File: src/rtl/ecl_pkg.sv
// Shared definitions for the ECL counter-slice sequencer family.
package ecl_pkg;

    // Mode select driven onto the shared S1/S0 pins of every mc10136 slice.
    typedef enum logic [1:0] {
        LOAD = 2'b00,
        DEC  = 2'b01,
        INC  = 2'b10,
        HOLD = 2'b11
    } tCounterMode;

    // Controller states of loop_count_seq.
    typedef enum logic [1:0] {
        ST_INIT = 2'b00,
        ST_IDLE = 2'b01,
        ST_LOAD = 2'b10,
        ST_RUN  = 2'b11
    } tSeqState;

endpackage

File: src/rtl/loop_count_seq_if.sv
// Request/status bundle between a loop-count client and loop_count_seq.
interface loop_count_seq_if #(
    parameter int SLICES = 3
);
    localparam int W = 4 * SLICES;

    logic         start;
    logic [W-1:0] count;
    logic         pause;
    logic         abort;
    logic         busy;
    logic         done;
    logic [W-1:0] remaining;

    modport master (
        output start, count, pause, abort,
        input  busy, done, remaining
    );

    modport slave (
        input  start, count, pause, abort,
        output busy, done, remaining
    );
endinterface

File: src/rtl/mc10136.sv
// Behavioural model of one mc10136 universal hex counter slice.
// Counting is enabled by an active-low carry/borrow in; nCO goes low when the
// slice is enabled and sits at its terminal value for the selected direction.
module mc10136
    import ecl_pkg::*;
(
    input  logic        clk,
    input  tCounterMode mode_i,
    input  logic [3:0]  d_i,
    input  logic        nci_i,
    output logic [3:0]  q_o,
    output logic        nco_o
);

    logic [3:0] q_q;
    logic [3:0] q_d;

    // Next slice value from the mode pins and carry-in.
    // NOTE: every variable written here gets a default first, so no path leaves it unassigned and no latch is inferred.
    always_comb begin
        q_d = q_q;
        unique case (mode_i)
            LOAD:    q_d = d_i;
            DEC:     if (!nci_i) q_d = q_q - 4'd1;
            INC:     if (!nci_i) q_d = q_q + 4'd1;
            default: q_d = q_q;
        endcase
    end

    // Slice register; the real part has no reset pin, the controller clears it.
    // NOTE: no reset here on purpose -- the contents are defined by an explicit LOAD cycle, and non-blocking assignment keeps all slices updating from the same pre-edge values.
    always_ff @(posedge clk) begin
        q_q <= q_d;
    end

    // Active-low carry/borrow out, combinational from mode, Q and carry-in.
    always_comb begin
        nco_o = 1'b1;
        if (!nci_i) begin
            if (mode_i == DEC && q_q == 4'h0) nco_o = 1'b0;
            if (mode_i == INC && q_q == 4'hF) nco_o = 1'b0;
        end
    end

    assign q_o = q_q;

endmodule

File: src/rtl/loop_count_seq.sv
// Loop/step counter sequencer: loads a cascaded mc10136 chain with a count,
// decrements it once per clock (honouring pause), and pulses done at zero.
module loop_count_seq
    import ecl_pkg::*;
#(
    parameter int SLICES = 3
) (
    input  logic            clk,
    input  logic            nreset,
    loop_count_seq_if.slave bus
);

    localparam int W = 4 * SLICES;

    tSeqState     state_q, state_d;
    logic [W-1:0] count_q, count_d;
    logic         done_q, done_d;
    logic         zero_req_q, zero_req_d;

    tCounterMode     mode;
    logic [W-1:0]    load_data;
    logic [W-1:0]    chain_val;
    logic [SLICES-1:0] nco;
    logic            chain_nz;
    logic            unused_top_nco;

    // Slice chain: shared mode, ripple borrow from slice k-1 nCO into slice k nCI.
    for (genvar k = 0; k < SLICES; k++) begin : g_slice
        logic nci;
        if (k == 0) begin : g_first
            assign nci = 1'b0;
        end else begin : g_rest
            assign nci = nco[k-1];
        end
        mc10136 u_slice (
            .clk    (clk),
            .mode_i (mode),
            .d_i    (load_data[4*k +: 4]),
            .nci_i  (nci),
            .q_o    (chain_val[4*k +: 4]),
            .nco_o  (nco[k])
        );
    end

    // The top slice borrow is not used: zero is detected on Q to avoid a mode->nCO->mode loop.
    assign unused_top_nco = nco[SLICES-1];
    assign chain_nz       = |chain_val;

    // Next-state, slice mode/data and done request.
    always_comb begin
        state_d    = state_q;
        count_d    = count_q;
        done_d     = 1'b0;
        zero_req_d = 1'b0;
        mode       = HOLD;
        load_data  = '0;
        unique case (state_q)
            ST_INIT: begin
                // Slices power up with garbage; clear them once.
                mode    = LOAD;
                state_d = ST_IDLE;
            end
            ST_IDLE: begin
                done_d = zero_req_q;
                if (bus.start) begin
                    if (bus.count != '0) begin
                        count_d = bus.count;
                        state_d = ST_LOAD;
                    end else begin
                        // Zero count completes one clock later without loading.
                        zero_req_d = 1'b1;
                    end
                end
            end
            ST_LOAD: begin
                if (bus.abort) begin
                    state_d = ST_IDLE;
                end else begin
                    mode      = LOAD;
                    load_data = count_q;
                    state_d   = ST_RUN;
                end
            end
            ST_RUN: begin
                if (bus.abort) begin
                    state_d = ST_IDLE;
                end else if (!chain_nz) begin
                    state_d = ST_IDLE;
                    done_d  = 1'b1;
                end else if (!bus.pause) begin
                    mode = DEC;
                end
            end
            default: state_d = ST_INIT;
        endcase
    end

    // Controller state register.
    always_ff @(posedge clk or negedge nreset) begin
        if (!nreset) begin
            state_q    <= ST_INIT;
            count_q    <= '0;
            done_q     <= 1'b0;
            zero_req_q <= 1'b0;
        end else begin
            state_q    <= state_d;
            count_q    <= count_d;
            done_q     <= done_d;
            zero_req_q <= zero_req_d;
        end
    end

    assign bus.busy      = (state_q == ST_LOAD) || (state_q == ST_RUN);
    assign bus.done      = done_q;
    assign bus.remaining = (state_q == ST_INIT) ? '0 : chain_val;

endmodule
File: src/flat_wrapper.sv
// flat-port wrapper written by rule: the top's interface ports become plain ports
module loop_count_seq_flat import ecl_pkg::*;
#(
    parameter int SLICES = 3
)
  (clk, nreset, bus_start, bus_count, bus_pause, bus_abort, bus_busy, bus_done, bus_remaining);
  loop_count_seq_if #(.SLICES(SLICES)) bus_i ();
  input  logic clk;
  input  logic nreset;
  input wire logic [$bits(bus_i.start)-1:0] bus_start;
  input wire logic [$bits(bus_i.count)-1:0] bus_count;
  input wire logic [$bits(bus_i.pause)-1:0] bus_pause;
  input wire logic [$bits(bus_i.abort)-1:0] bus_abort;
  output wire logic [$bits(bus_i.busy)-1:0] bus_busy;
  output wire logic [$bits(bus_i.done)-1:0] bus_done;
  output wire logic [$bits(bus_i.remaining)-1:0] bus_remaining;
  assign bus_i.start = bus_start;
  assign bus_i.count = bus_count;
  assign bus_i.pause = bus_pause;
  assign bus_i.abort = bus_abort;
  assign bus_busy = bus_i.busy;
  assign bus_done = bus_i.done;
  assign bus_remaining = bus_i.remaining;
  loop_count_seq #(.SLICES(SLICES)) u_core (.clk(clk), .nreset(nreset), .bus(bus_i));
endmodule
File: config.mk
export PLATFORM = asap7
export DESIGN_NAME = loop_count_seq_flat
export DESIGN_NICKNAME = d
export VERILOG_FILES = /design/src/rtl/ecl_pkg.sv /design/src/rtl/loop_count_seq_if.sv /design/src/rtl/mc10136.sv /design/src/rtl/loop_count_seq.sv /design/src/flat_wrapper.sv
export SDC_FILE = /design/constraint.sdc
export NUM_CORES = 1
export LEC_CHECK = 0
export ABC_CLOCK_PERIOD_IN_PS = 290
export BUFFER_PORTS_ARGS = -buffer_cell BUFx2_ASAP7_75t_R
export CAP_MARGIN = 5
export CORE_MARGIN = 1
export CORE_UTILIZATION = 58
export CORNER = TC
export CTS_BUF_LIST = BUFx4_ASAP7_75t_R
export DETAILED_ROUTE_END_ITERATION = 16
export GPL_ROUTABILITY_DRIVEN = 0
export PLACE_DENSITY = 0.83
export SYNTH_ARGS = -nofsm -noshare
export SYNTH_HDL_FRONTEND = slang
export SYNTH_SLANG_ARGS = --single-unit
export TNS_END_PERCENT = 5
File: constraint.sdc
# times in ps, capacitances in fF
create_clock -name clk -period 290 [get_ports clk]
set_input_delay 14.5 -clock clk [delete_from_list [all_inputs] [get_ports clk]]
set_output_delay 14.5 -clock clk [all_outputs]
set_load 1 [all_outputs]
==> flow_summary.ini, run 1 <==
[run_status]
outcome = finished with violations
violations = hold timing

[clock_network]
clk_latency_ps = 55
root_buffer = BUFx4
cts_buffers = 3
cts_max_level = 1
cts_buffer_depth = 2
clk_pin_slew_ps = 30
cts_repair_resize_count = 0
postCtsSetupBuffers = 0
tritoncts = done
cts.sinks = 28
cts_hold_buf = 26

[pwr]
vdd_drop_max_mv = 6.484
intPower_mw = 0.3435
power_density_nw_per_um2 = 19400
power_frac_comb_pct = 51.2
p_seq_share_pct = 39.2
p_total_mw = 0.5687
power_switching_mw = 0.2252
power_leakage_nw = 21.53
clock_power_share_pct = 9.6
sw_frac_of_total_pct = 39.59

[die]
ios = 31
fp-row-count = 23
dieWidth_um = 8.298
start_util_pct = 59.15
die_h_um = 8.298
die_area_um2 = 68.86
core_um2 = 38.90

[grt]
first_global_vias = 1696
grt_remaining_overflow = 0
grt_max_degree = 21
grt_pass1_wl_um = 743
grt_usage_pct = 8.392

[timing]
rsz0062_at_grt = false
maxSlewViolCount = 0
whs_ps = -0.2503
finClkSkew_ps = 3.397
tightest_slew_ps = 89.40
fin_crit_ps = 255.9
hold_viol_final = 1
fin_tns_setup_ps = 0
slew_headroom_pct = 72.06
setup_viol = 0
period_share_pct = 88.25
fmax_ghz = 3.908

[worst_setup_path]
crit_fanout = 20
worst_ep_arrival_time_ps = 310
worst-setup-path-type = register to register
worstSetupStartpointType = register
cp-end-kind = register
required_ps = 344

[routing]
drt-pass1-iter-count = 4
first_iter_violations = 38
vias = 1782
wirelength_um = 436
ant_nets = 0
vias_per_cell = 6.188
drc = 0
routedWlPerCell_um = 1.514

[run]
drv_cap = 0

[synthesis]
synthFlopType = DFFASRHQNx1
synth_cell_types = 35
synthTopCellsByArea = DFFASRHQNx1 (26%), DFFHQNx1 (15%), NOR2x1 (8.4%)
synth_top_cell_area_share_pct = 26.36
synthArstFlopShare_pct = 57.14
netlist_area_um2 = 23.01
post_synth_most_frequent_cells = NOR2x1 (22), AO21x1 (20), INVx1 (18)
ys_seq_elements = 28
yosysMostFrequentCell = NOR2x1
syn-instance-count = 167
postSynthAreaPerCell_um2 = 0.1378
ys_warn_count = 1
synth.largest_area_cell = DFFASRHQNx1
yosysSeqAreaShare_pct = 41.57

[layout]
fin_nets = 260
fill_cells = 189
area_delta_synth_final_pct = 27.44
antenna_cells = 0
layout-drive-gt1-share_pct = 40.08

[place]
dp_hpwl_um = 332.8
io_buffer_count = 30

[min_path]
min_path_type = primary input to register
==> stage by stage <==
step / setup slack, ps / hold WS, ps / instances / instance area, um2 / utilization [%]
3_5_place_dp: 39.25 / 24.47 / 258 / 27.06 / 69.57
4_1_cts: 36.70 / 0.3186 / 288 / 29.32 / 75.37
3_3_place_gp: 41.58 / 24.19 / 258 / 27.06 / 69.57
6_report: 34.08 / -0.2503 / 288 / 29.32 / 75.37
5_1_grt: 25.62 / 3.136 / 288 / 29.32 / 75.37
2_1_floorplan: 25.70 / -6.663 / 182 / 23.66 / -
==> cell usage in the layout (no fill, tap or decap), types with 2 or more instances in the layout <==
master,n
TIEHIx1,16
OA22x2,4
AO21x1,20
OA21x2,7
OAI21x1,3
AO32x1,3
OR3x1,5
BUFx4,3
BUFx2,56
AOI21x1,8
INVx2,3
OAI22x1,4
DFFASRHQNx1,16
DFFHQNx1,12
BUFx3,8
AND3x1,3
NOR2x1,22
INVx1,18
AND2x2,4
NAND2x1,7
NAND3x1,2
OR4x1,4
AND4x2,3
==> worst max-delay path, stage by stage (launching register included) <==
cell and delay [ps]:
DFFASRHQNx1 65, BUFx3 27, INVx1 13, AND3x1 35, AND2x2 59, INVx2 23
OA21x2 29
==> final timing paths <==
check | slack (ps) | to | start | cells past startpoint
setup / recovery | 34 | u_core.count_q[4]$_DFFE_PN0P_ | u_core.state_q[0]$_DFFE_PN0P_ | 6
hold / removal | -0.3 | u_core.state_q[1]$_DFFE_PN0P_ | bus_abort | 3
setup reg to reg | 34 | u_core.count_q[4]$_DFFE_PN0P_ | u_core.state_q[0]$_DFFE_PN0P_ | 6
hold reg to reg | 60 | u_core.g_slice[1].u_slice.q_o[1]$_DFFE_PP_ | u_core.g_slice[1].u_slice.q_o[1]$_DFFE_PP_ | 1
max in group asynchronous | 260 | u_core.count_q[8]$_DFFE_PN0P_ | nreset | 4
min in group asynchronous | 7 | u_core.count_q[9]$_DFFE_PN0P_ | nreset | 4
==> power by group through the flow <==
| stage | Clock (mW) | Combinational, mW | Sequential, mW |
|---|---|---|---|
| after floorplan | 0 | 0.236 | 0.224 |
| after global placement | 0 | 0.279 | 0.226 |
| after detailed placement | 0 | 0.284 | 0.228 |
| after CTS | 0.0544 | 0.290 | 0.223 |
| after global routing | 0.0568 | 0.305 | 0.226 |
| final | 0.0548 | 0.291 | 0.223 |
==> cells by family (layout without fill, tap and decap cells) <==
family          after synthesis  count (layout)  synth area share [%]
flops                        28              28                 41.57
buf+inv                      28              88                 7.541
other cells                   1              16                0.1901
simple gates                 54              54                 22.94
compound gates               55              55                 27.06
xor+xnor                      1               1                0.6971
==> flip-flops by register name, indices dropped and copies added, names as in the netlist <==
signal / flops
u_core.state_q: 2
u_core.g_slice.u_slice.q_o: 12
u_core.zero_req_q: 1
u_core.bus.done: 1
u_core.count_q: 12
==> layer usage <==
| metal | wire length [um] | global-route usage [%] | up-vias |
|---|---|---|---|
| M1 | - | - | 710 |
| M6 | 0 | 0 | 0 |
| M7 | 0 | 0 | - |
| M4 | 61 | 3.415 | 15 |
| M2 | 145 | 18.57 | 940 |
| M5 | 12 | 2.306 | 0 |
| M3 | 217 | 16.79 | 117 |
==> final cells by class <==
class,count,area [um2],area share [%]
Clock buffer,3,0.3062,1.044
Clock inverter,1,0.05832,0.1989
Inverter,20,0.9040,3.083
Multi-Input combinational cell,110,11.66,39.78
Sequential cell,28,9.564,32.62
Tap cell,46,1.341,4.575
Tie cell,16,0.6998,2.387
Timing Repair Buffer,64,4.782,16.31
Power figures use the tool's default switching activity.
==> run 2: changes to the inputs <==
ABC_CLOCK_PERIOD_IN_PS = 300   (was 290)
CELL_PAD_IN_SITES_DETAIL_PLACEMENT = 0   (was unset)
CELL_PAD_IN_SITES_GLOBAL_PLACEMENT = 1   (was unset)
CORE_UTILIZATION = 49   (was 58)
PLACE_DENSITY = unset   (was 0.83)
PLACE_DENSITY_LB_ADDON = 0.1   (was unset)
clock period = 300 ps   (was 290 ps; I/O delays follow)
==> flow_summary.ini, run 2 (synthesis results as in run 1) <==
[die]
core_um2 = 45.93
die_area_um2 = 78.36
dieWidth_um = 8.852
start_util_pct = 50.09
fp-row-count = 25
die_h_um = 8.852
ios = 31

[clock_network]
cts_buffer_depth = 2
cts_max_level = 1
tritoncts = done
cts_buffers = 3
clk_pin_slew_ps = 29
root_buffer = BUFx4
cts.sinks = 28
clk_latency_ps = 55
cts_repair_resize_count = 0

[routing]
vias = 1768
routedWlPerCell_um = 1.510
drc = 0
ant_nets = 0
vias_per_cell = 6.055
dr_wl_m3_um = 223
drt-pass1-iter-count = 2
wl_m2_um = 166
first_iter_violations = 22
wirelength_um = 441
wl_m4_um = 39

[layout]
fin_util_pct = 64.10
area_delta_synth_final_pct = 27.95
final_cell_mix = BUFx2 (56), NOR2x1 (22), AO21x1 (20), INVx1 (18)
antenna_cells = 0
fin_cells = 292
final_common_cell = BUFx2
layout-drive-gt1-share_pct = 40.08
fin_nets = 260

[timing]
fin_tns_setup_ps = 0
finClkSkew_ps = 3.118
period_share_pct = 85.31
whs_ps = 1.284
setup_viol = 0
slew_headroom_pct = 72.17
maxSlewViolCount = 0
tightest_slew_ps = 89.07
fmax_ghz = 3.907
rsz0062_at_grt = false
hold_viol_final = 0
fin_crit_ps = 255.9

[worst_setup_path]
crit_fanout = 12
worst-setup-path-type = register to output pin
required_ps = 285
cp-end-kind = output pin
worst_ep_arrival_time_ps = 241
r2r_slack_ps = 46
reg2reg_from = u_core.state_q[0]$_DFFE_PN0P_
worstSetupStartpointType = register
r2r_cells = 6
critPathLaunch = u_core.state_q[1]$_DFFE_PN0P_
rr_endpoint = u_core.count_q[4]$_DFFE_PN0P_
crit_end = bus_remaining[0]

[grt]
grt_remaining_overflow = 0
grt_pass1_wl_um = 744
grt_max_degree = 21
first_global_vias = 1701
grt_usage_pct = 7.436

[place]
dp_hpwl_um = 341.3
place_inst = 262
io_buffer_count = 30

[min_path]
min_path_type = primary input to register

[run_status]
outcome = complete, no violations

[pwr]
power_density_nw_per_um2 = 18660
vdd_drop_max_mv = 3.202
power_leakage_nw = 21.53

[run]
drv_cap = 0
==> run 2: cell counts in the layout (fill, tap and decap cells not counted) <==
No cell type changed its count.
==> run 2: area by class of cell <==
class                   instances  area (um2)
repair buffers                 64       4.782
well taps                      50       1.458
multi-input cells             110       11.66
tie cells                      16      0.6998
clock inverters                 1     0.05832
clock buffers                   3      0.3062
flip-flops and latches         28       9.564
inverters                      20      0.9040
fillers                       269       16.49
==> run 2: worst min-delay path by stage <==
stage | startpoint | endpoint | slack [ps] | cells after the start
3_3_place_gp | nreset | u_core.count_q[5]$_DFFE_PN0P_ | 25 | 1
4_1_cts | bus_abort | u_core.state_q[1]$_DFFE_PN0P_ | 0.2 | 3
6_report | bus_abort | u_core.state_q[1]$_DFFE_PN0P_ | 1 | 3
3_5_place_dp | nreset | u_core.count_q[11]$_DFFE_PN0P_ | 26 | 1
5_1_grt | bus_abort | u_core.state_q[1]$_DFFE_PN0P_ | 3 | 3
2_1_floorplan | nreset | u_core.bus.done$_DFF_PN0_ | -6 | 0
==> run 2: repair_timing <==
action,in CTS,in global routing
setup buffers,0,0
hold buffers,26,0
hold endpoints to repair,29,0
==> run 2: report_power, final <==
part	internal (mW)	total, mW	switching (mW)	leakage [nW]
clock network	0.0192	0.0525	0.0333	0.409
registers	0.177	0.217	0.0394	5.41
logic	0.136	0.280	0.145	15.7
total	0.332	0.549	0.217	21.5
==> run 2: through the flow <==
| stage | total power, mW | area (um2) | setup slack [ps] |
|---|---|---|---|
| floorplan | 0.4450 | 23.66 | 35.70 |
| global placement | 0.4920 | 27.18 | 50.10 |
| detailed placement | 0.4953 | 27.18 | 48.12 |
| CTS | 0.5510 | 29.44 | 43.29 |
| global route | 0.5694 | 29.44 | 36.04 |
| finish | 0.5494 | 29.44 | 44.07 |
==> run 2: per-layer routing <==
metal | track usage [%] | part of all wire (%) | vias to the layer above
M7 | 0 | 0 | -
M6 | 0 | 0 | 0
M1 | - | - | 710
M5 | 2.232 | 2.7 | 0
M4 | 2.556 | 8.8 | 12
M2 | 15.89 | 38 | 956
M3 | 15.31 | 51 | 90
==> run 2: critical path, cell delays in order, from the launching register on <==
cell	delay (ps)
DFFASRHQNx1	64
BUFx3	28
AND2x2	49
NOR2x1	18
BUFx2	23
==> run 3: changes to the inputs <==
ABC_CLOCK_PERIOD_IN_PS = 245   (was 300)
CORE_UTILIZATION = 46   (was 49)
clock period = 245 ps   (was 300 ps; I/O delays follow)
==> flow_summary.ini, run 3 (synthesis results as in run 1) <==
[routing]
routedWlPerCell_um = 1.457
vias = 1799
wirelength_um = 443
drc = 0
vias_per_cell = 5.918
drt-pass1-iter-count = 3
ant_nets = 0
first_iter_violations = 16

[worst_setup_path]
critPathLaunch = u_core.state_q[1]$_DFFE_PN0P_
cp-end-kind = register
critPathBufInv = 0
worst_ep_arrival_time_ps = 285
worst-setup-path-type = register to register
crit_chain = OR4x2 > OR3x1 > OA21x2 > NAND2x2 > OA21x2
reg2reg_from = u_core.state_q[1]$_DFFE_PN0P_
critPathSlowestCell = DFFASRHQNx1
max_stage_delay_ps = 65
r2r_cells = 5
worstSetupStartpointType = register
r2r_slack_ps = 6
rr_endpoint = u_core.g_slice[1].u_slice.q_o[0]$_DFFE_PP_
crit_top_cell = OA21x2
required_ps = 291
critical_path_depth = 5
crit_end = u_core.g_slice[1].u_slice.q_o[0]$_DFFE_PP_
path_delay_family = simple AND/OR/NAND/NOR gates
crit_fanout = 8

[layout]
antenna_cells = 0
final_common_cell = BUFx2
layout-drive-gt1-share_pct = 44.09
fin_util_pct = 64.86
final_cell_mix = BUFx2 (56), NOR2x1 (22), BUFx3 (20), AO21x1 (19), INVx1 (17)
area_delta_synth_final_pct = 33.59
fin_nets = 272

[run_status]
outcome = complete, no violations

[timing]
tightest_slew_ps = 70.70
rsz0062_at_grt = false
slew_headroom_pct = 77.91
hold_viol_final = 0
whs_ps = 2.699
fmax_ghz = 4.182
maxSlewViolCount = 0
finClkSkew_ps = 2.880
fin_crit_ps = 239.1
period_share_pct = 97.61
fin_tns_setup_ps = 0
setup_viol = 0

[pwr]
intPower_mw = 0.4372
power_frac_comb_pct = 54.9
power_switching_mw = 0.2719
vdd_drop_max_mv = 3.653
p_seq_share_pct = 35.5
clock_power_share_pct = 9.6
power_leakage_nw = 23.90
power_density_nw_per_um2 = 23070
p_total_mw = 0.7092
sw_frac_of_total_pct = 38.34

[clock_network]
tritoncts = done
clk_latency_ps = 55
cts_buffer_depth = 2
cts_buffers = 3
cts.sinks = 28
postCtsSetupBuffers = 0
clk_pin_slew_ps = 29
root_buffer = BUFx4
cts_max_level = 1

[die]
fp-row-count = 25
die_area_um2 = 82.30
core_um2 = 47.39
dieWidth_um = 9.072
ios = 31
start_util_pct = 48.55
die_h_um = 9.072

[min_path]
min_path_type = primary input to asynchronous set/reset pin

[grt]
grt_usage_pct = 7.080
grt_pass1_wl_um = 733
grt_remaining_overflow = 0
grt_max_degree = 21
first_global_vias = 1665

[place]
io_buffer_count = 30
dp_hpwl_um = 357.6

[run]
drv_cap = 0
## run 3: how the worst min path moves through the flow
stage	start	to	slack [ps]	cells after the start
floorplan	nreset	u_core.bus.done$_DFF_PN0_	-9	0
global route	bus_count[9]	u_core.count_q[9]$_DFFE_PN0P_	3	4
global placement	nreset	u_core.count_q[0]$_DFFE_PN0P_	22	1
CTS	bus_abort	u_core.state_q[1]$_DFFE_PN0P_	0.4	3
finish	nreset	u_core.count_q[0]$_DFFE_PN0P_	3	4
detailed placement	nreset	u_core.count_q[0]$_DFFE_PN0P_	23	1
## run 3: cell type report
| type | count | area [um2] |
|---|---|---|
| fill | 270 | 16.65 |
| timing repair buffer | 76 | 5.832 |
| sequential | 28 | 9.564 |
| clock buffer | 4 | 0.4082 |
| inverter | 20 | 0.9185 |
| tie | 16 | 0.6998 |
| multi-input combinational | 110 | 11.85 |
| tap | 50 | 1.458 |
## run 3: routing by layer
layer  part of all wire (%)  vias to the layer above  wire (um)  global-route usage (%)
M5                      3.2                        0         14                   2.219
M1                        -                      734          -                       -
M3                       49                       85        218                   14.45
M7                        0                        -          0                       0
M2                       39                      966        173                   15.23
M6                        0                        0          0                       0
M4                      7.9                       14         35                   2.482
## run 3: worst reg2reg max path, delay by kind of cell, from the launching register on
family / cells / stage delay (ps)
and+or+nand+nor: 3 / 102
DFF: 1 / 65
AOI/OAI and AO/OA: 2 / 64
## run 3: power by group through the flow
stage / clock network [mW] / registers, mW / logic, mW
6_report: 0.0683 / 0.252 / 0.389
5_1_grt: 0.0725 / 0.255 / 0.405
4_1_cts: 0.0696 / 0.252 / 0.388
3_5_place_dp: 0 / 0.257 / 0.377
3_3_place_gp: 0 / 0.256 / 0.373
2_1_floorplan: 0 / 0.265 / 0.280
## run 3: metrics by stage
stage / std cells / setup slack [ps] / cell area, um2
final: 304 / 5.864 / 30.73
after global routing: 304 / 2.613 / 30.73
after CTS: 304 / 0.7844 / 30.65
after detailed placement: 274 / -5.639 / 28.23
after global placement: 274 / -2.303 / 28.23
after floorplan: 182 / -19.30 / 23.66
## run 3: timing repair
item / in CTS / in global routing
hold buffers: 26 / 0
endpoints found under the setup margin: 24 / 5
resized for setup: 2 / 3
endpoints found under the hold margin: 29 / 0
